This run uses the IHP SG13G2 PDK with a modified .lib file. The gates' delay, capacitance and power values were changed, so the results differ from those of the original IHP SG13G2. The other PDK files (.lef, .gds, wire RC) are unchanged.

<file path="config.mk">
export PLATFORM = ihp-sg13g2
export DESIGN_NAME = fetch_stage
export DESIGN_NICKNAME = d
export VERILOG_FILES = /design/src/rtl/fetch_stage.sv
export SDC_FILE = /design/constraint.sdc
export NUM_CORES = 1
export LEC_CHECK = 0
export BUFFER_PORTS_ARGS = -buffer_cell sg13g2_buf_2
export CAP_MARGIN = 25
export CORE_ASPECT_RATIO = 0.7
export CORE_MARGIN = 18
export CORE_UTILIZATION = 35
export CTS_BUF_LIST = sg13g2_buf_4
export DETAILED_ROUTE_END_ITERATION = 8
export LIB_FILES = /design/modified/sg13g2_stdcell_typ_1p20V_25C.lib
export SYNTH_ARGS = -nofsm -noshare
export SYNTH_HDL_FRONTEND = slang
export SYNTH_SLANG_ARGS = --single-unit
</file>
<file path="constraint.sdc">
create_clock -name clk -period 2 [get_ports clk]
set_clock_uncertainty 0.15 [all_clocks]
set_input_delay 0.3 -clock clk [delete_from_list [all_inputs] [get_ports clk]]
set_output_delay 0.3 -clock clk [all_outputs]
set_load 0.005 [all_outputs]
</file>
<file path="src/rtl/fetch_stage.sv">
`default_nettype none
// ============================================================================
//  Module   : fetch_stage
//  Purpose  : Instruction fetch and IF/ID pipeline register. Owns the PC,
//             the jsb/ret return-address stack, redirect bubbles, stall
//             hold and halt detection.
//  Revision : 1.0 - initial release
// ============================================================================
module fetch_stage #(
  parameter int               ADDR_W      = 12,
  parameter int               INSTR_W     = 19,
  parameter int               STACK_DEPTH = 8,
  parameter logic [INSTR_W-1:0] NOP_WORD  = 19'h48000,
  parameter logic [INSTR_W-1:0] HALT_WORD = 19'h7FFFF
) (
  input  logic               clk,
  input  logic               rst,
  input  logic               stall,
  input  logic [1:0]         pc_src,
  input  logic [ADDR_W-1:0]  jump_addr,
  input  logic [ADDR_W-1:0]  branch_addr,
  input  logic               stack_push,
  input  logic               stack_pop,
  output logic [ADDR_W-1:0]  imem_addr,
  input  logic [INSTR_W-1:0] imem_data,
  output logic [INSTR_W-1:0] if_id_instr,
  output logic [ADDR_W-1:0]  if_id_pc_next,
  output logic               if_id_valid,
  output logic               is_halt,
  output logic               stack_overflow,
  output logic               stack_underflow
);

  // Stack pointer counts valid entries, so it needs one more value than
  // there are entries; the entry index only spans the entries themselves.
  localparam int c_sp_w  = $clog2(STACK_DEPTH + 1);
  localparam int c_idx_w = (STACK_DEPTH > 1) ? $clog2(STACK_DEPTH) : 1;

  localparam logic [1:0] c_SRC_SEQ    = 2'b00;
  localparam logic [1:0] c_SRC_JUMP   = 2'b01;
  localparam logic [1:0] c_SRC_RET    = 2'b10;
  localparam logic [1:0] c_SRC_BRANCH = 2'b11;

  localparam logic [c_sp_w-1:0] c_SP_FULL = c_sp_w'(STACK_DEPTH);
  localparam logic [c_sp_w-1:0] c_SP_ONE  = c_sp_w'(1);

  // Architectural state
  logic [ADDR_W-1:0]  r_pc;
  logic [c_sp_w-1:0]  r_sp;
  logic [ADDR_W-1:0]  r_stack [STACK_DEPTH];
  logic [INSTR_W-1:0] r_instr;
  logic [ADDR_W-1:0]  r_pc_next;
  logic               r_valid;
  logic               r_ovf;
  logic               r_unf;

  // Combinational next-state
  logic               w_halt;
  logic               w_adv;
  logic               w_push;
  logic               w_pop;
  logic [ADDR_W-1:0]  w_pc_inc;
  logic [c_sp_w-1:0]  w_sp_m1;
  logic               w_sp_empty;
  logic               w_sp_full;
  logic [ADDR_W-1:0]  w_top;
  logic [ADDR_W-1:0]  w_pc_nxt;
  logic [c_sp_w-1:0]  w_sp_nxt;
  logic               w_wr_en;
  logic [c_idx_w-1:0] w_wr_idx;
  logic               w_set_ovf;
  logic               w_set_unf;

  assign imem_addr       = r_pc;
  assign if_id_instr     = r_instr;
  assign if_id_pc_next   = r_pc_next;
  assign if_id_valid     = r_valid;
  assign stack_overflow  = r_ovf;
  assign stack_underflow = r_unf;

  // A squashed halt word carries valid = 0, so it can never raise halt.
  assign w_halt  = r_valid && (r_instr == HALT_WORD);
  assign is_halt = w_halt;

  // The stage only moves when neither stalled nor halted; redirect and
  // stack requests are masked otherwise so they re-present cleanly later.
  assign w_adv  = !stall && !w_halt;
  assign w_push = w_adv && stack_push;
  assign w_pop  = w_adv && stack_pop;

  assign w_pc_inc   = r_pc + ADDR_W'(1);
  assign w_sp_m1    = r_sp - c_SP_ONE;
  assign w_sp_empty = (r_sp == '0);
  assign w_sp_full  = (r_sp == c_SP_FULL);

  // Return target: top entry, or zero when the stack is empty.
  assign w_top = w_sp_empty ? '0 : r_stack[w_sp_m1[c_idx_w-1:0]];

  // Stack pointer, write port and sticky flag updates.
  always_comb begin
    w_sp_nxt  = r_sp;
    w_wr_en   = 1'b0;
    w_wr_idx  = r_sp[c_idx_w-1:0];
    w_set_ovf = 1'b0;
    w_set_unf = 1'b0;
    if (w_push && w_pop && !w_sp_empty) begin
      // Combined push/pop replaces the top entry in place.
      w_wr_en  = 1'b1;
      w_wr_idx = w_sp_m1[c_idx_w-1:0];
    end else if (w_push) begin
      // Covers a lone push and push+pop on an empty stack.
      if (w_sp_full) begin
        w_set_ovf = 1'b1;
      end else begin
        w_wr_en  = 1'b1;
        w_wr_idx = r_sp[c_idx_w-1:0];
        w_sp_nxt = r_sp + c_SP_ONE;
      end
    end else if (w_pop) begin
      if (w_sp_empty) begin
        w_set_unf = 1'b1;
      end else begin
        w_sp_nxt = w_sp_m1;
      end
    end
  end

  // PC source selection; the ret target is read before any same-cycle write.
  always_comb begin
    w_pc_nxt = w_pc_inc;
    case (pc_src)
      c_SRC_SEQ:    w_pc_nxt = w_pc_inc;
      c_SRC_JUMP:   w_pc_nxt = jump_addr;
      c_SRC_RET:    w_pc_nxt = w_top;
      c_SRC_BRANCH: w_pc_nxt = branch_addr;
      default:      w_pc_nxt = w_pc_inc;
    endcase
  end

  // PC, IF/ID register, stack pointer and sticky flags.
  always_ff @(posedge clk or posedge rst) begin
    if (rst) begin
      r_pc      <= '0;
      r_sp      <= '0;
      r_instr   <= NOP_WORD;
      r_pc_next <= '0;
      r_valid   <= 1'b0;
      r_ovf     <= 1'b0;
      r_unf     <= 1'b0;
    end else if (w_adv) begin
      r_pc <= w_pc_nxt;
      r_sp <= w_sp_nxt;
      if (pc_src == c_SRC_SEQ) begin
        r_instr   <= imem_data;
        r_pc_next <= w_pc_inc;
        r_valid   <= 1'b1;
      end else begin
        // Wrong-path fetch is replaced by a single bubble.
        r_instr   <= NOP_WORD;
        r_pc_next <= '0;
        r_valid   <= 1'b0;
      end
      if (w_set_ovf) r_ovf <= 1'b1;
      if (w_set_unf) r_unf <= 1'b1;
    end
  end

  // Return-address storage; contents are don't-care after reset.
  always_ff @(posedge clk) begin
    if (w_wr_en) begin
      r_stack[w_wr_idx] <= r_pc_next;
    end
  end

endmodule
`default_nettype wire

</file>
<file path="ihp-sg13g2_excerpts/config.mk">
# Some lines of ihp-sg13g2/config.mk
# A value set with ?= is a default, which the design's own settings replace.
export DONT_USE_CELLS += \
sg13g2_lgcp_1 \
sg13g2_sighold \
sg13g2_slgcp_1 \
sg13g2_dfrbp_2
export MIN_ROUTING_LAYER    ?= Metal2
export MAX_ROUTING_LAYER    ?= Metal5
</file>
<file path="ihp-sg13g2_excerpts/tech.lef">
# Some lines of ihp-sg13g2/lef/sg13g2_tech.lef
LAYER Metal1
  TYPE ROUTING ;
  DIRECTION HORIZONTAL ;
  PITCH 0.42 ;
  WIDTH 0.16 ;
END Metal1
LAYER Metal2
  TYPE ROUTING ;
  DIRECTION VERTICAL ;
  PITCH 0.48 ;
  WIDTH 0.20 ;
END Metal2
LAYER Metal3
  TYPE ROUTING ;
  DIRECTION HORIZONTAL ;
  PITCH 0.42 ;
  WIDTH 0.20 ;
END Metal3
LAYER Metal4
  TYPE ROUTING ;
  DIRECTION VERTICAL ;
  PITCH 0.48 ;
  WIDTH 0.20 ;
END Metal4
LAYER Metal5
  TYPE ROUTING ;
  DIRECTION HORIZONTAL ;
  PITCH 0.42 ;
  WIDTH 0.20 ;
END Metal5
# Some lines of ihp-sg13g2/lef/sg13g2_stdcell.lef
SITE CoreSite
  CLASS CORE ;
  SIZE 0.48 BY 3.78 ;
END CoreSite
</file>
<file path="ihp-sg13g2_excerpts/setRC.tcl">
# Some lines of ihp-sg13g2/setRC.tcl
# Resistance in kohm and capacitance in pF, per um of wire. Final timing uses extracted values instead.
set_layer_rc -layer Metal2 -resistance 2.53519E-03 -capacitance 1.69121E-04
set_layer_rc -layer Metal3 -resistance 1.54329E-03 -capacitance 1.82832E-04
set_layer_rc -layer Metal4 -resistance 6.31424E-04 -capacitance 1.66454E-04
set_layer_rc -layer Metal5 -resistance 6.84051E-04 -capacitance 8.57431E-05
set_wire_rc -signal -resistance 2.07259E-03 -capacitance 1.73072E-04
set_wire_rc -clock -resistance 2.48603E-03 -capacitance 1.44812E-04
</file>
<file path="ihp-sg13g2_excerpts/modified/cells.lib">
/* modified .lib: these are not the original PDK's values */
/* An excerpt, not the whole library; the values are the modified ones that the flow read. It holds,
   for a selection of cell families, the type with the most total area after synthesis of the first
   run. Some cells of the worst setup path after synthesis of the first run are included. Some of
   that path's arcs have their delay table, with only the index points near the path's slews and
   loads. Of an arc's conditions, only those that set its delay on the path are kept. The other
   tables are samples, cut to their first index points. Other cells, attributes and tables are
   omitted. */
/* /design/modified/sg13g2_stdcell_typ_1p20V_25C.lib (modified) */
library (sg13g2_stdcell_typ_1p20V_25C) {
  delay_model : table_lookup;
  capacitive_load_unit (1,pf);
  leakage_power_unit : "1pW";
  time_unit : "1ns";
  voltage_unit : "1V";
  input_threshold_pct_fall : 50;
  input_threshold_pct_rise : 50;
  nom_voltage : 1.2;
  output_threshold_pct_fall : 50;
  output_threshold_pct_rise : 50;
  slew_lower_threshold_pct_fall : 20;
  slew_lower_threshold_pct_rise : 20;
  slew_upper_threshold_pct_fall : 80;
  slew_upper_threshold_pct_rise : 80;
  power_lut_template (POWER_7x7ds1) {
    variable_1 : input_transition_time;
    variable_2 : total_output_net_capacitance;
  }
  lu_table_template (TIMING_DELAY_7x7ds1) {
    variable_1 : input_net_transition;
    variable_2 : total_output_net_capacitance;
  }
  power_lut_template (passive_POWER_7x1ds1) {
    variable_1 : input_transition_time;
  }
  cell (sg13g2_a21o_1) {
    area : 12.7008;
    cell_leakage_power : 294.431;
    pin (X) {
      direction : "output";
      function : "((A1*A2)+B1)";
      timing () {
        related_pin : "B1";
        timing_sense : positive_unate;
        timing_type : combinational;
        when : "(A1 * !A2)";
        cell_fall (TIMING_DELAY_7x7ds1) {
          index_1 ("0.0186, 0.0966");
          index_2 ("0.001, 0.0234, 0.039");
          values ( \
            "0.087436, 0.15011, 0.18498", \
            "0.118874, 0.181909, 0.217087" \
          );
        }
      }
    }
    pin (A1) {
      direction : "input";
      capacitance : 0.00220124;
    }
    pin (A2) {
      direction : "input";
      capacitance : 0.00227395;
    }
    pin (B1) {
      direction : "input";
      capacitance : 0.00213162;
    }
  }
  cell (sg13g2_and2_1) {
    area : 9.072;
    cell_leakage_power : 187.15;
    pin (X) {
      direction : "output";
      function : "(A*B)";
      timing () {
        related_pin : "A";
        timing_sense : positive_unate;
        timing_type : combinational;
        cell_rise (TIMING_DELAY_7x7ds1) {
          index_1 ("0.0186, 0.0966, 0.174");
          index_2 ("0.001, 0.0234, 0.039");
          values ( \
            "0.0550269, 0.112118, 0.148392", \
            "0.0817444, 0.139643, 0.175854", \
            "0.0992771, 0.157862, 0.19426" \
          );
        }
      }
    }
    pin (A) {
      direction : "input";
      capacitance : 0.00266969;
    }
    pin (B) {
      direction : "input";
      capacitance : 0.00266293;
    }
  }
  cell (sg13g2_buf_1) {
    area : 7.2576;
    cell_leakage_power : 115.833;
    pin (X) {
      direction : "output";
      function : "A";
    }
    pin (A) {
      direction : "input";
      capacitance : 0.00185598;
    }
  }
  cell (sg13g2_buf_16) {
    area : 45.36;
    pin (X) {
      direction : "output";
      function : "A";
      timing () {
        related_pin : "A";
        timing_sense : positive_unate;
        timing_type : combinational;
        cell_rise (TIMING_DELAY_7x7ds1) {
          index_1 ("0.0966, 0.174");
          index_2 ("0.001, 0.3744, 0.624");
          values ( \
            "0.0776963, 0.140084, 0.176578", \
            "0.0979616, 0.162023, 0.198354" \
          );
        }
      }
    }
    pin (A) {
      direction : "input";
      capacitance : 0.0139809;
    }
  }
  cell (sg13g2_dfrbpq_1) {
    area : 48.9888;
    cell_leakage_power : 597.304;
    pin (Q) {
      direction : "output";
      function : "IQ";
      timing () {
        related_pin : "CLK";
        timing_sense : non_unate;
        timing_type : rising_edge;
        cell_rise (TIMING_DELAY_7x7ds1) {
          index_1 ("0.0186, 0.0966");
          index_2 ("0.001, 0.0234");
          values ( \
            "0.223526, 0.316825", \
            "0.277253, 0.371374" \
          );
        }
      }
    }
    pin (CLK) {
      direction : "input";
      capacitance : 0.00276968;
      internal_power () {
        rise_power (passive_POWER_7x1ds1) {
          index_1 ("0.0186, 0.0966");
          values ( \
            "0.0101631, 0.00980766" \
          );
        }
      }
    }
    pin (D) {
      direction : "input";
      capacitance : 0.00141962;
    }
    pin (RESET_B) {
      direction : "input";
      capacitance : 0.00508666;
    }
    ff (IQ,IQN) {
      clear : "RESET_B'";
      clocked_on : "CLK";
      next_state : "D";
    }
  }
  cell (sg13g2_inv_1) {
    area : 5.4432;
    cell_leakage_power : 114.036;
    pin (Y) {
      direction : "output";
      function : "!(A)";
      timing () {
        related_pin : "A";
        timing_sense : negative_unate;
        timing_type : combinational;
        cell_rise (TIMING_DELAY_7x7ds1) {
          index_1 ("0.0186, 0.0966");
          index_2 ("0.001, 0.0234");
          values ( \
            "0.0312583, 0.129043", \
            "0.0605468, 0.193616" \
          );
        }
      }
    }
    pin (A) {
      direction : "input";
      capacitance : 0.00329757;
    }
  }
  cell (sg13g2_mux2_1) {
    area : 18.144;
    cell_leakage_power : 470.507;
    pin (X) {
      direction : "output";
      function : "(!S*A0)+(S*A1)";
      timing () {
        related_pin : "A0";
        timing_sense : positive_unate;
        timing_type : combinational;
        cell_rise (TIMING_DELAY_7x7ds1) {
          index_1 ("0.0186, 0.0966");
          index_2 ("0.001, 0.0234");
          values ( \
            "0.0692086, 0.131073", \
            "0.100319, 0.162475" \
          );
        }
      }
      internal_power () {
        related_pin : "S";
        rise_power (POWER_7x7ds1) {
          index_1 ("0.0186, 0.0966");
          index_2 ("0.001, 0.0234");
          values ( \
            "0.00989368, 0.0103085", \
            "0.00979412, 0.0101879" \
          );
        }
      }
    }
    pin (A0) {
      direction : "input";
      capacitance : 0.00294738;
    }
    pin (A1) {
      direction : "input";
      capacitance : 0.00305769;
    }
    pin (S) {
      direction : "input";
      capacitance : 0.00535333;
    }
  }
  cell (sg13g2_nand3_1) {
    area : 9.072;
    cell_leakage_power : 123.802;
    pin (Y) {
      direction : "output";
      function : "!(A*B*C)";
    }
    pin (A) {
      direction : "input";
      capacitance : 0.00276458;
    }
    pin (B) {
      direction : "input";
      capacitance : 0.00288911;
    }
    pin (C) {
      direction : "input";
      capacitance : 0.00286;
    }
  }
  cell (sg13g2_nand4_1) {
    area : 10.8864;
    pin (Y) {
      direction : "output";
      function : "!(A*B*C*D)";
      timing () {
        related_pin : "D";
        timing_sense : negative_unate;
        timing_type : combinational;
        cell_fall (TIMING_DELAY_7x7ds1) {
          index_1 ("0.0186, 0.0966");
          index_2 ("0.001, 0.0234");
          values ( \
            "0.072172, 0.226974", \
            "0.0946508, 0.252287" \
          );
        }
      }
    }
    pin (A) {
      direction : "input";
      capacitance : 0.00275619;
    }
    pin (B) {
      direction : "input";
      capacitance : 0.00288993;
    }
    pin (C) {
      direction : "input";
      capacitance : 0.00290791;
    }
    pin (D) {
      direction : "input";
      capacitance : 0.00287937;
    }
  }
  cell (sg13g2_nor3_1) {
    area : 9.072;
    cell_leakage_power : 112.199;
    pin (Y) {
      direction : "output";
      function : "!(A+B+C)";
    }
    pin (A) {
      direction : "input";
      capacitance : 0.00237867;
    }
    pin (B) {
      direction : "input";
      capacitance : 0.00238759;
    }
    pin (C) {
      direction : "input";
      capacitance : 0.00229002;
    }
  }
  cell (sg13g2_nor4_2) {
    area : 21.7728;
    pin (Y) {
      direction : "output";
      function : "!(A+B+C+D)";
      timing () {
        related_pin : "C";
        timing_sense : negative_unate;
        timing_type : combinational;
        cell_rise (TIMING_DELAY_7x7ds1) {
          index_1 ("0.0966, 0.174, 0.3294, 0.6408");
          index_2 ("0.001, 0.0468");
          values ( \
            "0.173899, 0.59287", \
            "0.197931, 0.629545", \
            "0.2324, 0.703858", \
            "0.27805, 0.838373" \
          );
        }
      }
    }
    pin (A) {
      direction : "input";
      capacitance : 0.00454952;
    }
    pin (B) {
      direction : "input";
      capacitance : 0.00451656;
    }
    pin (C) {
      direction : "input";
      capacitance : 0.00448093;
    }
    pin (D) {
      direction : "input";
      capacitance : 0.00437184;
    }
  }
  cell (sg13g2_o21ai_1) {
    area : 9.072;
    cell_leakage_power : 189.96;
    pin (Y) {
      direction : "output";
      function : "!((A1+A2)*B1)";
      timing () {
        related_pin : "A1";
        timing_sense : negative_unate;
        timing_type : combinational;
        cell_rise (TIMING_DELAY_7x7ds1) {
          index_1 ("0.0186, 0.0966, 0.174");
          index_2 ("0.001, 0.0234, 0.039");
          values ( \
            "0.0614942, 0.205737, 0.304505", \
            "0.0877204, 0.235549, 0.334578", \
            "0.104773, 0.261064, 0.360455" \
          );
        }
      }
      internal_power () {
        related_pin : "B1";
        rise_power (POWER_7x7ds1) {
          index_1 ("0.0186, 0.0966, 0.174");
          index_2 ("0.001, 0.0234, 0.039");
          values ( \
            "0.00258921, 0.00337439, 0.00336273", \
            "0.00235473, 0.00301353, 0.00307311", \
            "0.00258143, 0.00279237, 0.00300084" \
          );
        }
      }
    }
    pin (A1) {
      direction : "input";
      capacitance : 0.00394471;
    }
    pin (A2) {
      direction : "input";
      capacitance : 0.0039085;
    }
    pin (B1) {
      direction : "input";
      capacitance : 0.00375527;
    }
  }
  cell (sg13g2_or3_1) {
    area : 12.7008;
    cell_leakage_power : 231.654;
    pin (X) {
      direction : "output";
      function : "(A+B+C)";
      timing () {
        related_pin : "A";
        timing_sense : positive_unate;
        timing_type : combinational;
        cell_rise (TIMING_DELAY_7x7ds1) {
          index_1 ("0.0186, 0.0966, 0.174");
          index_2 ("0.001, 0.0234");
          values ( \
            "0.0658475, 0.134841", \
            "0.107551, 0.176947", \
            "0.135904, 0.206413" \
          );
        }
      }
    }
    pin (A) {
      direction : "input";
      capacitance : 0.00285365;
    }
    pin (B) {
      direction : "input";
      capacitance : 0.00278039;
    }
    pin (C) {
      direction : "input";
      capacitance : 0.00264339;
    }
  }
  cell (sg13g2_tiehi) {
    area : 7.2576;
    cell_leakage_power : 84.7765;
    pin (L_HI) {
      direction : "output";
      function : "1";
    }
  }
  cell (sg13g2_xnor2_1) {
    area : 14.5152;
    cell_leakage_power : 206.453;
    pin (Y) {
      direction : "output";
      function : "!(A^B)";
      timing () {
        related_pin : "B";
        timing_sense : positive_unate;
        timing_type : combinational;
        when : "A";
        cell_rise (TIMING_DELAY_7x7ds1) {
          index_1 ("0.174, 0.3294");
          index_2 ("0.001, 0.0234");
          values ( \
            "0.160616, 0.251993", \
            "0.20042, 0.295093" \
          );
        }
      }
    }
    pin (A) {
      direction : "input";
      capacitance : 0.00511583;
    }
    pin (B) {
      direction : "input";
      capacitance : 0.00463036;
    }
  }
}
</file>
# results with the modified .lib
Cells and area after synthesis of the first run, for the excerpt's cell types.
Cells by type: dfrbpq_1 (number 146, total area 7152.4 um2); mux2_1 (number 126, total area 2286.1 um2); o21ai_1 (number 52, total area 471.7 um2); buf_1 (number 34, total area 246.8 um2); a21o_1 (number 18, total area 228.6 um2); nor3_1 (number 22, total area 199.6 um2); xnor2_1 (number 13, total area 188.7 um2); nand3_1 (number 20, total area 181.4 um2); inv_1 (number 32, total area 174.2 um2); nor4_2 (number 4, total area 87.1 um2); nand4_1 (number 7, total area 76.2 um2); and2_1 (number 6, total area 54.4 um2); buf_16 (number 1, total area 45.4 um2); or3_1 (number 3, total area 38.1 um2); tiehi (number 1, total area 7.3 um2); types not in the excerpt (21) (number 164, total area 2095.0 um2); all cells (number 649, total area 13533.0 um2).

Slew, load and delay along the worst setup path after synthesis of the first run. OpenSTA, ideal clock, no wires.

Path type: reg2reg. Launch clock arrival: 0.0000 ns.

Arcs: dfrbpq_1 (pins CLK to Q, edge in and out rise to rise, input transition 0.0000 ns, load capacitance 0.0192 pF, arc delay 0.2864 ns); buf_16 (pins A to X, edge in and out rise to rise, input transition 0.1245 ns, load capacitance 0.0225 pF, arc delay 0.0886 ns); nand4_1 (pins D to Y, edge in and out rise to fall, input transition 0.0205 ns, load capacitance 0.0155 pF, arc delay 0.1731 ns); nor4_2 (pins C to Y, edge in and out fall to rise, input transition 0.1809 ns, load capacitance 0.0118 pF, arc delay 0.3013 ns); xnor2_1 (pins B to Y, edge in and out rise to rise, input transition 0.2611 ns, load capacitance 0.0024 pF, arc delay 0.1886 ns); nor3_1 (pins C to Y, edge in and out rise to fall, input transition 0.1182 ns, load capacitance 0.0021 pF, arc delay 0.0825 ns); a21o_1 (pins B1 to X, edge in and out fall to fall, input transition 0.0531 ns, load capacitance 0.0014 pF, arc delay 0.1025 ns).

Arrival time: 1.2231 ns. Data required time: 1.6802 ns. Path slack: 0.4572 ns.

# results with the modified .lib
==> results of run 1 <==
==> registers in the layout, indices dropped and copies added (netlist names) <==
signal           cells
imem_addr           12
if_id_valid          1
stack_overflow       1
if_id_instr         19
r_sp                 4
if_id_pc_next       12
stack_underflow      1
r_stack             96
==> per-stage QoR <==
stage	power [W]	hold WS (ps)
final	0.01006	22.81
after global routing	0.01046	0.5418
after CTS	0.01007	1.249
after detailed placement	0.007415	230.6
after global placement	0.007392	226.6
after floorplan	0.006816	217.1
==> Yosys cell counts, drive strengths merged <==
library cell and n:
a21o 18, a21oi 12, a221oi 7, a22oi 17, and2 6, and3 2, and4 1, buf 69
dfrbpq 146, inv 34, mux2 126, mux4 14, nand2 12, nand2b 16, nand3 20, nand3b 3
nand4 7, nor2 24, nor2b 7, nor3 26, nor4 6, o21ai 52, or2 3, or3 3
or4 1, tiehi 1, xnor2 13, xor2 3
==> what timing repair did <==
action,4_1_cts,5_1_grt
gates resized for setup,0,1
hold buffers,8,3
setup endpoints to repair,0,54
setup buffers,0,2
endpoints found under the hold margin,8,3
==> critical path, cell delays in order (launching register included) <==
cell and delay (ps):
dfrbpq_1 390, nand4_1 320, nor4_2 400, xnor2_1 170, nor3_1 180, a21o_1 110
==> worst max-delay path by stage <==
stage | start | endpoint | slack, ps | cells after the start
3_5_place_dp | if_id_instr[17]$_DFFE_PP0P_ | r_sp[1]$_DFFE_PP0P_ | 90 | 7
5_1_grt | if_id_instr[5]$_DFFE_PP0P_ | r_sp[1]$_DFFE_PP0P_ | 20 | 7
4_1_cts | if_id_instr[17]$_DFFE_PP0P_ | r_stack[0][10]$_DFFE_PP_ | 80 | 6
6_report | imem_addr[4]$_DFFE_PP0P_ | if_id_pc_next[11]$_DFFE_PP0P_ | 120 | 5
3_3_place_gp | imem_addr[4]$_DFFE_PP0P_ | if_id_pc_next[11]$_DFFE_PP0P_ | 120 | 5
2_1_floorplan | imem_addr[1]$_DFFE_PP0P_ | if_id_pc_next[11]$_DFFE_PP0P_ | 460 | 6
==> per-layer routing <==
| metal | share of wire, % | GRT usage [%] |
|---|---|---|
| Metal2 | 49 | 14.45 |
| Metal3 | 51 | 12.94 |
| Metal4 | 0.80 | 0 |
| Metal5 | 0 | 0 |
==> power breakdown <==
group,switching (W),internal (W)
clock network,0.000784,0.00187
logic,0.000943,0.00150
registers,0.000324,0.00463
total,0.00205,0.00800
==> layout make-up <==
class | instances | share of cell area [%]
Sequential cell | 146 | 44.08
Multi-Input combinational cell | 399 | 33.69
Clock buffer | 63 | 5.636
Inverter | 34 | 1.174
Timing Repair Buffer | 207 | 11.12
Tie cell | 96 | 4.294
==> logic make-up (layout without fill, tap and decap cells) <==
group                  count (synthesis)  count (layout)  share of synthesized area [%]
flip-flops                           146             146                          52.85
multiplexers                         140             140                          20.83
AND/OR/NAND/NOR                      137             137                          9.734
AO/OA/AOI/OAI                        106             106                          8.093
buffers and inverters                103             304                          6.717
XOR/XNOR                              16              16                          1.716
other                                  1              96                        0.05363
==> impl_metrics.yaml, run 1 <==
detailed_routing:
  routed_wl_mm: 28.43
  dr_wl_metal3_mm: 14.39
  first_pass_iters: 4
  wl_metal4_um: 228
  drt_iter0_markers: 181
  ant_nets: 0
  drc_errors: 0
  vias: 5489
  viasPerCell: 5.808
  wl_metal2_mm: 13.81
  avgRoutedWirePerCell_um: 30.08
synthesis:
  synthTopCellsByArea: "dfrbpq_1 (53%), mux2_1 (17%), mux4_1 (3.9%)"
  synth_top_area_share_pct: 52.85
  synth_top_area_cell: "dfrbpq_1"
  yosysSeqAreaShare_pct: 52.85
  ys_types: 36
  synth_area_um2: 13530
  avgSynthCellArea_um2: 20.85
  yosys_warnings: 1
  ys_ff_latch: 146
  synth_cells: 649
power:
  leakagePower_nw: 2100
  peakVddDrop_v: 0.01039
  power.density_nw_per_um2: 619.9
setup_path:
  cp-end-kind: "flop"
  critPathRequiredTime_ps: 1980
  worst-endpoint-arrival_ps: 1860
  r2r-end: "if_id_pc_next[11]$_DFFE_PP0P_"
  startpoint_type: "flop"
  rr_worst_depth: 5
  worst-path-max-fanout: 6
  crit_type: "flop to flop"
  rrSetupSlack_ps: 120
  worstReg2RegStart: "imem_addr[4]$_DFFE_PP0P_"
status:
  status: "finished, violations left"
  violations: "fanout limit"
timing:
  rsz0062_at_grt: "no"
  period_needed_ps: 1881
  hold_violations: 0
  worst_slew_pin_slew_ps: 392.8
  fanout_violations: 1
  fmax_ghz: 0.5317
  finalCritPeriodShare_pct: 94.04
  tns_ps: 0
  finalSetupViolations: 0
  worst_slack_ps: 119.1
  drv_slew: 0
  slew_headroom_pct: 84.34
clock_network:
  insertion_delay_ps: 300
  root_buffer: "buf_4"
  cts_buffers: 49
  clockBufferDepth: 3
  cts.reportedPaths.clkPinSlew_ps: 30
  cts_tree: "done"
  cts-htree-levels: 5
  clock-sinks: 146
finish:
  fin_cells: 945
  multi_input_area_um2: 5467
  regArea_um2: 7152
  fin_area_um2: 16220
  drive_gt1_share_pct: 19.79
  layout_common_cells: "dfrbpq_1 (146), mux2_1 (126), buf_2 (111), tiehi (96), buf_1 (85)"
  n_antenna_cell: 0
  syn2layout_area_growth_pct: 19.88
  fin_util_pct: 42.53
  fill_cells: 2276
  fin_nets: 983
  final_common_cell: "dfrbpq_1"
placement:
  pre_cts_slack_ps: 91.07
  placed_cells: 869
  place_area_um2: 15110
  place.gp.congestion: 0.5173
  io_buffers: 96
  hpwl_mm: 22.07
min_path:
  hp-class: "input pin to flop"
  whs_endpoint: "if_id_instr[11]$_DFFE_PP0P_"
  hold_depth: 3
  min_from: "imem_data[11]"
floorplanning:
  coreArea_um2: 38150
  fp.dieH_um: 200.5
  nWellTaps: 0
  pin_count: 97
  rows: 43
  die-area_um2: 54350
  fp.dieW_um: 271.0
  start_util_pct: 35.47
global_route:
  grt_max_degree: 17
  antenna_found_initial: 0
  grt_pass1_vias: 5979
  grt_pass1_wl_mm: 42.53
  track_usage_pct: 6.825
  grt-ovfl-total: 0
flow_run:
  maxCapViolations: 0
Note: power is estimated with default switching activity, not from simulation.
==> run 2: changes to the inputs <==
--- a/config.mk
+++ b/config.mk
@@ -5,13 +5,14 @@
 export SDC_FILE = /design/constraint.sdc
 export NUM_CORES = 1
 export LEC_CHECK = 0
-export BUFFER_PORTS_ARGS = -buffer_cell sg13g2_buf_2
 export CAP_MARGIN = 25
 export CORE_ASPECT_RATIO = 0.7
 export CORE_MARGIN = 18
 export CORE_UTILIZATION = 35
 export CTS_BUF_LIST = sg13g2_buf_4
+export CTS_CLUSTER_SIZE = 5
 export DETAILED_ROUTE_END_ITERATION = 8
+export DONT_BUFFER_PORTS = 1
 export LIB_FILES = /design/modified/sg13g2_stdcell_typ_1p20V_25C.lib
 export SYNTH_ARGS = -nofsm -noshare
 export SYNTH_HDL_FRONTEND = slang
==> constraint.sdc (replaced) <==
create_clock -name clk -period 1.87 [get_ports clk]
set_clock_uncertainty 0.15 [all_clocks]
set_input_delay 0.2805 -clock clk [delete_from_list [all_inputs] [get_ports clk]]
set_output_delay 0.2805 -clock clk [all_outputs]
set_load 0.005 [all_outputs]
# results with the modified .lib
==> impl_metrics.yaml, run 2 (synthesized netlist as in run 1, its figures left out) <==
power:
  leakagePower_nw: 2152
  total_power_w: 0.01065
  power.density_nw_per_um2: 680.3
  peakVddDrop_v: 0.007728
setup_path:
  critPathRequiredTime_ps: 1820
  path_buf_inv: 5
  cp-end-kind: "flop"
  cp_top_family: "buffers and inverters"
  worstPathCellList: "inv_1, nor4_2, a21oi_1, buf_1, buf_1, buf_1, buf_1, o21ai_1"
  max_stage_delay_ps: 280
  worst-endpoint-arrival_ps: 1700
  startpoint_type: "flop"
  cp_common_cell: "buf_1"
  slowest_stage: "dfrbpq_1"
  worst-path-stages: 8
  worst-path-max-fanout: 7
  rr_worst_depth: 8
  crit_type: "flop to flop"
timing:
  drv_slew: 0
  fmax_ghz: 0.5720
  hold_violations: 0
  fanout_violations: 1
  whs_ps: 27.49
  slew_headroom_pct: 86.58
  rsz0062_at_grt: "no"
  worst_slew_pin_slew_ps: 336.5
  finalSetupViolations: 0
  period_needed_ps: 1748
  tns_ps: 0
  finalCritPeriodShare_pct: 93.49
global_route:
  grt-ovfl-total: 0
  grt_max_degree: 17
  track_usage_pct: 6.822
  grt_util_metal4_pct: 0
  antenna_found_initial: 0
  grt_pass1_wl_mm: 42.08
  busiest_layer: "Metal2"
  grt_pass1_vias: 5835
  metal2_usage_pct: 14.70
  grtUsagemetal3_pct: 12.74
finish:
  syn2layout_area_growth_pct: 15.69
  fin_nets: 915
  n_antenna_cell: 0
  largest_register_ffs: 96
  drive_gt1_share_pct: 11.17
  fin_area_um2: 15660
  top_register: "r_stack"
  layout_common_cells: "dfrbpq_1 (146), mux2_1 (126), buf_1 (98), tiehi (96), buf_4 (63)"
  final_common_cell: "dfrbpq_1"
detailed_routing:
  drc_errors: 0
  avgRoutedWirePerCell_um: 31.90
  drt_iter0_markers: 225
  dr_wl_metal3_mm: 14.14
  first_pass_iters: 4
  wl_metal4_um: 275
  vias: 5360
  ant_nets: 0
  viasPerCell: 6.112
  wl_metal2_mm: 13.56
  routed_wl_mm: 27.97
placement:
  io_buffers: 0
  place.gp.congestion: 0.5057
  hpwl_mm: 21.53
  place_area_um2: 14390
floorplanning:
  start_util_pct: 35.47
  fp.dieW_um: 271.0
  die-area_um2: 54350
  coreArea_um2: 38150
  rows: 43
  pin_count: 97
  fp.dieH_um: 200.5
  nWellTaps: 0
min_path:
  hold_depth: 3
  hp-class: "input pin to flop"
clock_network:
  clock-sinks: 146
  cts.reportedPaths.clkPinSlew_ps: 30
  root_buffer: "buf_4"
  clockBufferDepth: 3
  cts-htree-levels: 5
  cts_buffers: 49
  insertion_delay_ps: 300
  cts_tree: "done"
flow_run:
  maxCapViolations: 0
status:
  status: "finished, violations left"
  violations: "fanout limit"
[run 2: path summary, 6_finish.rpt]
| path | start | end | slack [ps] |
|---|---|---|---|
| worst min-delay path | stack_pop | r_sp[3]$_DFFE_PP0P_ | 30 |
| worst max register to register | if_id_instr[9]$_DFFE_PP0P_ | if_id_instr[4]$_DFFE_PP0P_ | 120 |
| worst max-delay path | if_id_instr[9]$_DFFE_PP0P_ | if_id_instr[4]$_DFFE_PP0P_ | 120 |
| max in group asynchronous | rst | if_id_instr[18]$_DFFE_PP1P_ | 1020 |
| min in group asynchronous | rst | if_id_instr[16]$_DFFE_PP0P_ | 140 |
| worst min register to register | r_stack[3][3]$_DFFE_PP_ | r_stack[3][3]$_DFFE_PP_ | 250 |
[run 2: cell type report]
class,instances,area (um^2)
Fill cell,2287,22490
Clock buffer,63,914.5
Tie cell,96,696.7
Sequential cell,146,7152
Multi-Input combinational cell,399,5474
Timing Repair Buffer,139,1228
Inverter,34,190.5
[run 2: per-stage QoR]
stage / std cells / util (%) / setup WS [ps]
after global routing: 877 / 41.04 / 9.425
after floorplan: 744 / - / 327.2
after detailed placement: 792 / 37.72 / 75.12
after CTS: 875 / 40.97 / 75.30
final: 877 / 41.04 / 121.7
after global placement: 792 / 37.72 / 125.9
[run 2: layer usage]
| metal | part of all wire (%) | vias to the layer above |
|---|---|---|
| Metal1 | - | 2755 |
| Metal4 | 0.98 | 0 |
| Metal2 | 48 | 2547 |
| Metal5 | 0 | - |
| Metal3 | 51 | 58 |
[run 2: power by group]
part	internal (W)	total, W	switching [W]
Sequential	0.00496	0.00528	0.000329
Clock	0.00200	0.00282	0.000823
Combinational	0.00154	0.00254	0.00100
[run 2: repair_timing]
item | in CTS | in global routing
gates resized for setup | 0 | 2
setup buffers | 0 | 2
hold buffers | 20 | 0
endpoints found under the setup margin | 0 | 46
hold endpoints to repair | 21 | 0
[run 2: worst min-delay path: stages]
cell and delay (ps):
nor3_2 50, nand3_1 50, o21ai_1 50
==> run 3: changes to the inputs <==
--- a/config.mk
+++ b/config.mk
@@ -5,6 +5,7 @@
 export SDC_FILE = /design/constraint.sdc
 export NUM_CORES = 1
 export LEC_CHECK = 0
+export ABC_AREA = 1
 export CAP_MARGIN = 25
 export CORE_ASPECT_RATIO = 0.7
 export CORE_MARGIN = 18
# results with the modified .lib
==> impl_metrics.yaml, run 3 <==
status:
  status: "finished, violations left"
  violations: "fanout limit"
detailed_routing:
  routed_wl_mm: 31.30
  drt_iter0_markers: 380
  first_pass_iters: 5
  vias: 6754
  ant_nets: 0
  viasPerCell: 5.619
  avgRoutedWirePerCell_um: 26.04
  drc_errors: 0
placement:
  hpwl_mm: 24.23
  place.gp.congestion: 0.5643
  pre_cts_slack_ps: -5.097
  io_buffers: 0
setup_path:
  max_stage_delay_ps: 270
  worst-endpoint-arrival_ps: 1780
  slowest_stage: "dfrbpq_2"
  critPathRequiredTime_ps: 1860
  cp_top_family: "buffers and inverters"
  worstPathCellList: "nand2_1, nor2_2, buf_1, buf_1, and2_1, nand3_1, nand4_1, buf_2, inv_4, nand3_1, a21oi_2, buf_2, buf_4, nand2_2, buf_2, nand2_2, nand2_2"
  worst-path-max-fanout: 8
  crit_type: "flop to flop"
  path_buf_inv: 7
  startpoint_type: "flop"
  cp-end-kind: "flop"
synthesis:
  synth_area_um2: 14790
  synth_top_area_share_pct: 48.35
  avgSynthCellArea_um2: 16.05
  synthTopCellsByArea: "dfrbpq_1 (48%), nand2_2 (13%), nand3_1 (8.6%)"
  yosys_warnings: 1
  ys_types: 32
  yosysSeqAreaShare_pct: 48.35
  synth_cells: 922
  synth_flop_cell: "dfrbpq_1"
  ys_ff_latch: 146
  synth_top_area_cell: "dfrbpq_1"
  synth_most_common_cell: "nand2_2"
  synth_common_cells: "nand2_2 (171), dfrbpq_1 (146), nand3_1 (140)"
timing:
  whs_ps: 46.87
  fmax_ghz: 0.5578
  finalSetupViolations: 0
  hold_violations: 0
  finalCritPeriodShare_pct: 95.86
  worst_slew_pin_slew_ps: 284.2
  period_needed_ps: 1793
  fanout_violations: 1
  slew_headroom_pct: 88.66
  worst_slack_ps: 77.34
  drv_slew: 0
finish:
  fin_util_pct: 40.94
  largest_register_ffs: 96
  fill_cells: 2618
  syn2layout_area_growth_pct: 15.46
  n_antenna_cell: 0
  final_common_cell: "nand2_2"
  top_register: "r_stack"
  fin_nets: 1240
  drive_gt1_share_pct: 26.87
  layout_common_cells: "nand2_2 (171), dfrbpq_1 (142), nand3_1 (140), nand2_1 (131), buf_1 (108)"
global_route:
  grt_pass1_wl_mm: 48.57
  track_usage_pct: 7.093
  grt_max_degree: 17
  antenna_found_initial: 0
  grt_pass1_vias: 7233
  grt-ovfl-total: 0
clock_network:
  root_buffer: "buf_4"
  cts.reportedPaths.clkPinSlew_ps: 30
  insertion_delay_ps: 310
  clock-sinks: 146
  cts_tree: "done"
  cts-htree-levels: 5
  cts_buffers: 49
  clockBufferDepth: 3
floorplanning:
  nWellTaps: 0
  pin_count: 97
  fp.dieH_um: 208.0
  die-area_um2: 58610
  fp.dieW_um: 281.7
  rows: 45
  coreArea_um2: 41720
  start_util_pct: 35.46
power:
  leakagePower_nw: 2325
  total_power_w: 0.01218
  peakVddDrop_v: 0.01668
  power.density_nw_per_um2: 713.0
flow_run:
  maxCapViolations: 0
min_path:
  hp-class: "input pin to flop"
## run 3: kinds of logic (layout without fill, tap and decap cells)
kind of cell,count (synthesis),count (layout),share of synthesized area (%)
AND/OR/NAND/NOR,517,517,32.32
XOR/XNOR,2,2,0.1962
other,1,96,0.04906
AO/OA/AOI/OAI,113,113,7.827
buffers and inverters,142,327,11.14
multiplexers,1,1,0.1227
flip-flops,146,146,48.35
## run 3: final cells by class
cell class,count,area [um^2],area share (%)
timing repair buffer,192,1845,10.80
clock buffer,63,914.5,5.353
inverter,72,450.0,2.634
sequential,146,7160,41.91
tie,96,696.7,4.079
multi-input combinational,633,6017,35.22
## run 3: metrics by stage
stage                     setup TNS, ps  instance area (um^2)  instances
after floorplan                       0                 15490       1017
after global routing              -1367                 17080       1202
after global placement                0                 15520       1104
after detailed placement         -7.576                 15520       1104
after CTS                             0                 16810       1189
final                                 0                 17080       1202
## run 3: tightest hold or removal path: cells and delay by family
family | cells | cell delay (ps)
and+or+nand+nor | 4 | 140
## run 3: routing by layer
layer / vias to the layer above / share of wire (%) / track usage, % / routed length [um]
Metal2: 3065 / 48 / 15.62 / 15110
Metal4: 0 / 2.3 / 0.1292 / 730
Metal3: 119 / 49 / 12.91 / 15460
Metal5: - / 0 / 0 / 0
Metal1: 3570 / - / - / -
## run 3: where the power goes
| part | internal, W | total [W] | switching [W] |
|---|---|---|---|
| Combinational | 0.00185 | 0.00366 | 0.00181 |
| Sequential | 0.00521 | 0.00567 | 0.000463 |
| Clock | 0.00200 | 0.00284 | 0.000843 |
| Total | 0.00906 | 0.0122 | 0.00312 |
## run 3: repair_timing
item | in CTS | in global routing
hold buffers | 22 | 2
endpoints found under the hold margin | 22 | 2
gates resized for setup | 4 | 38
setup buffers | 0 | 12
gates cloned | 0 | 0
pin swaps | 1 | 7
endpoints found under the setup margin | 12 | 113
## run 3: worst paths after layout
path | cells past startpoint | slack [ps] | from | endpoint
setup reg to reg | 17 | 80 | if_id_instr[17]$_DFFE_PP0P_ | r_stack[7][3]$_DFFE_PP_
setup / recovery | 17 | 80 | if_id_instr[17]$_DFFE_PP0P_ | r_stack[7][3]$_DFFE_PP_
max in group asynchronous | 3 | 1020 | rst | if_id_instr[12]$_DFFE_PP0P_
hold reg to reg | 2 | 220 | r_stack[4][1]$_DFFE_PP_ | r_stack[4][1]$_DFFE_PP_
min in group asynchronous | 1 | 160 | rst | r_sp[0]$_DFFE_PP0P_
hold / removal | 4 | 50 | jump_addr[6] | imem_addr[6]$_DFFE_PP0P_
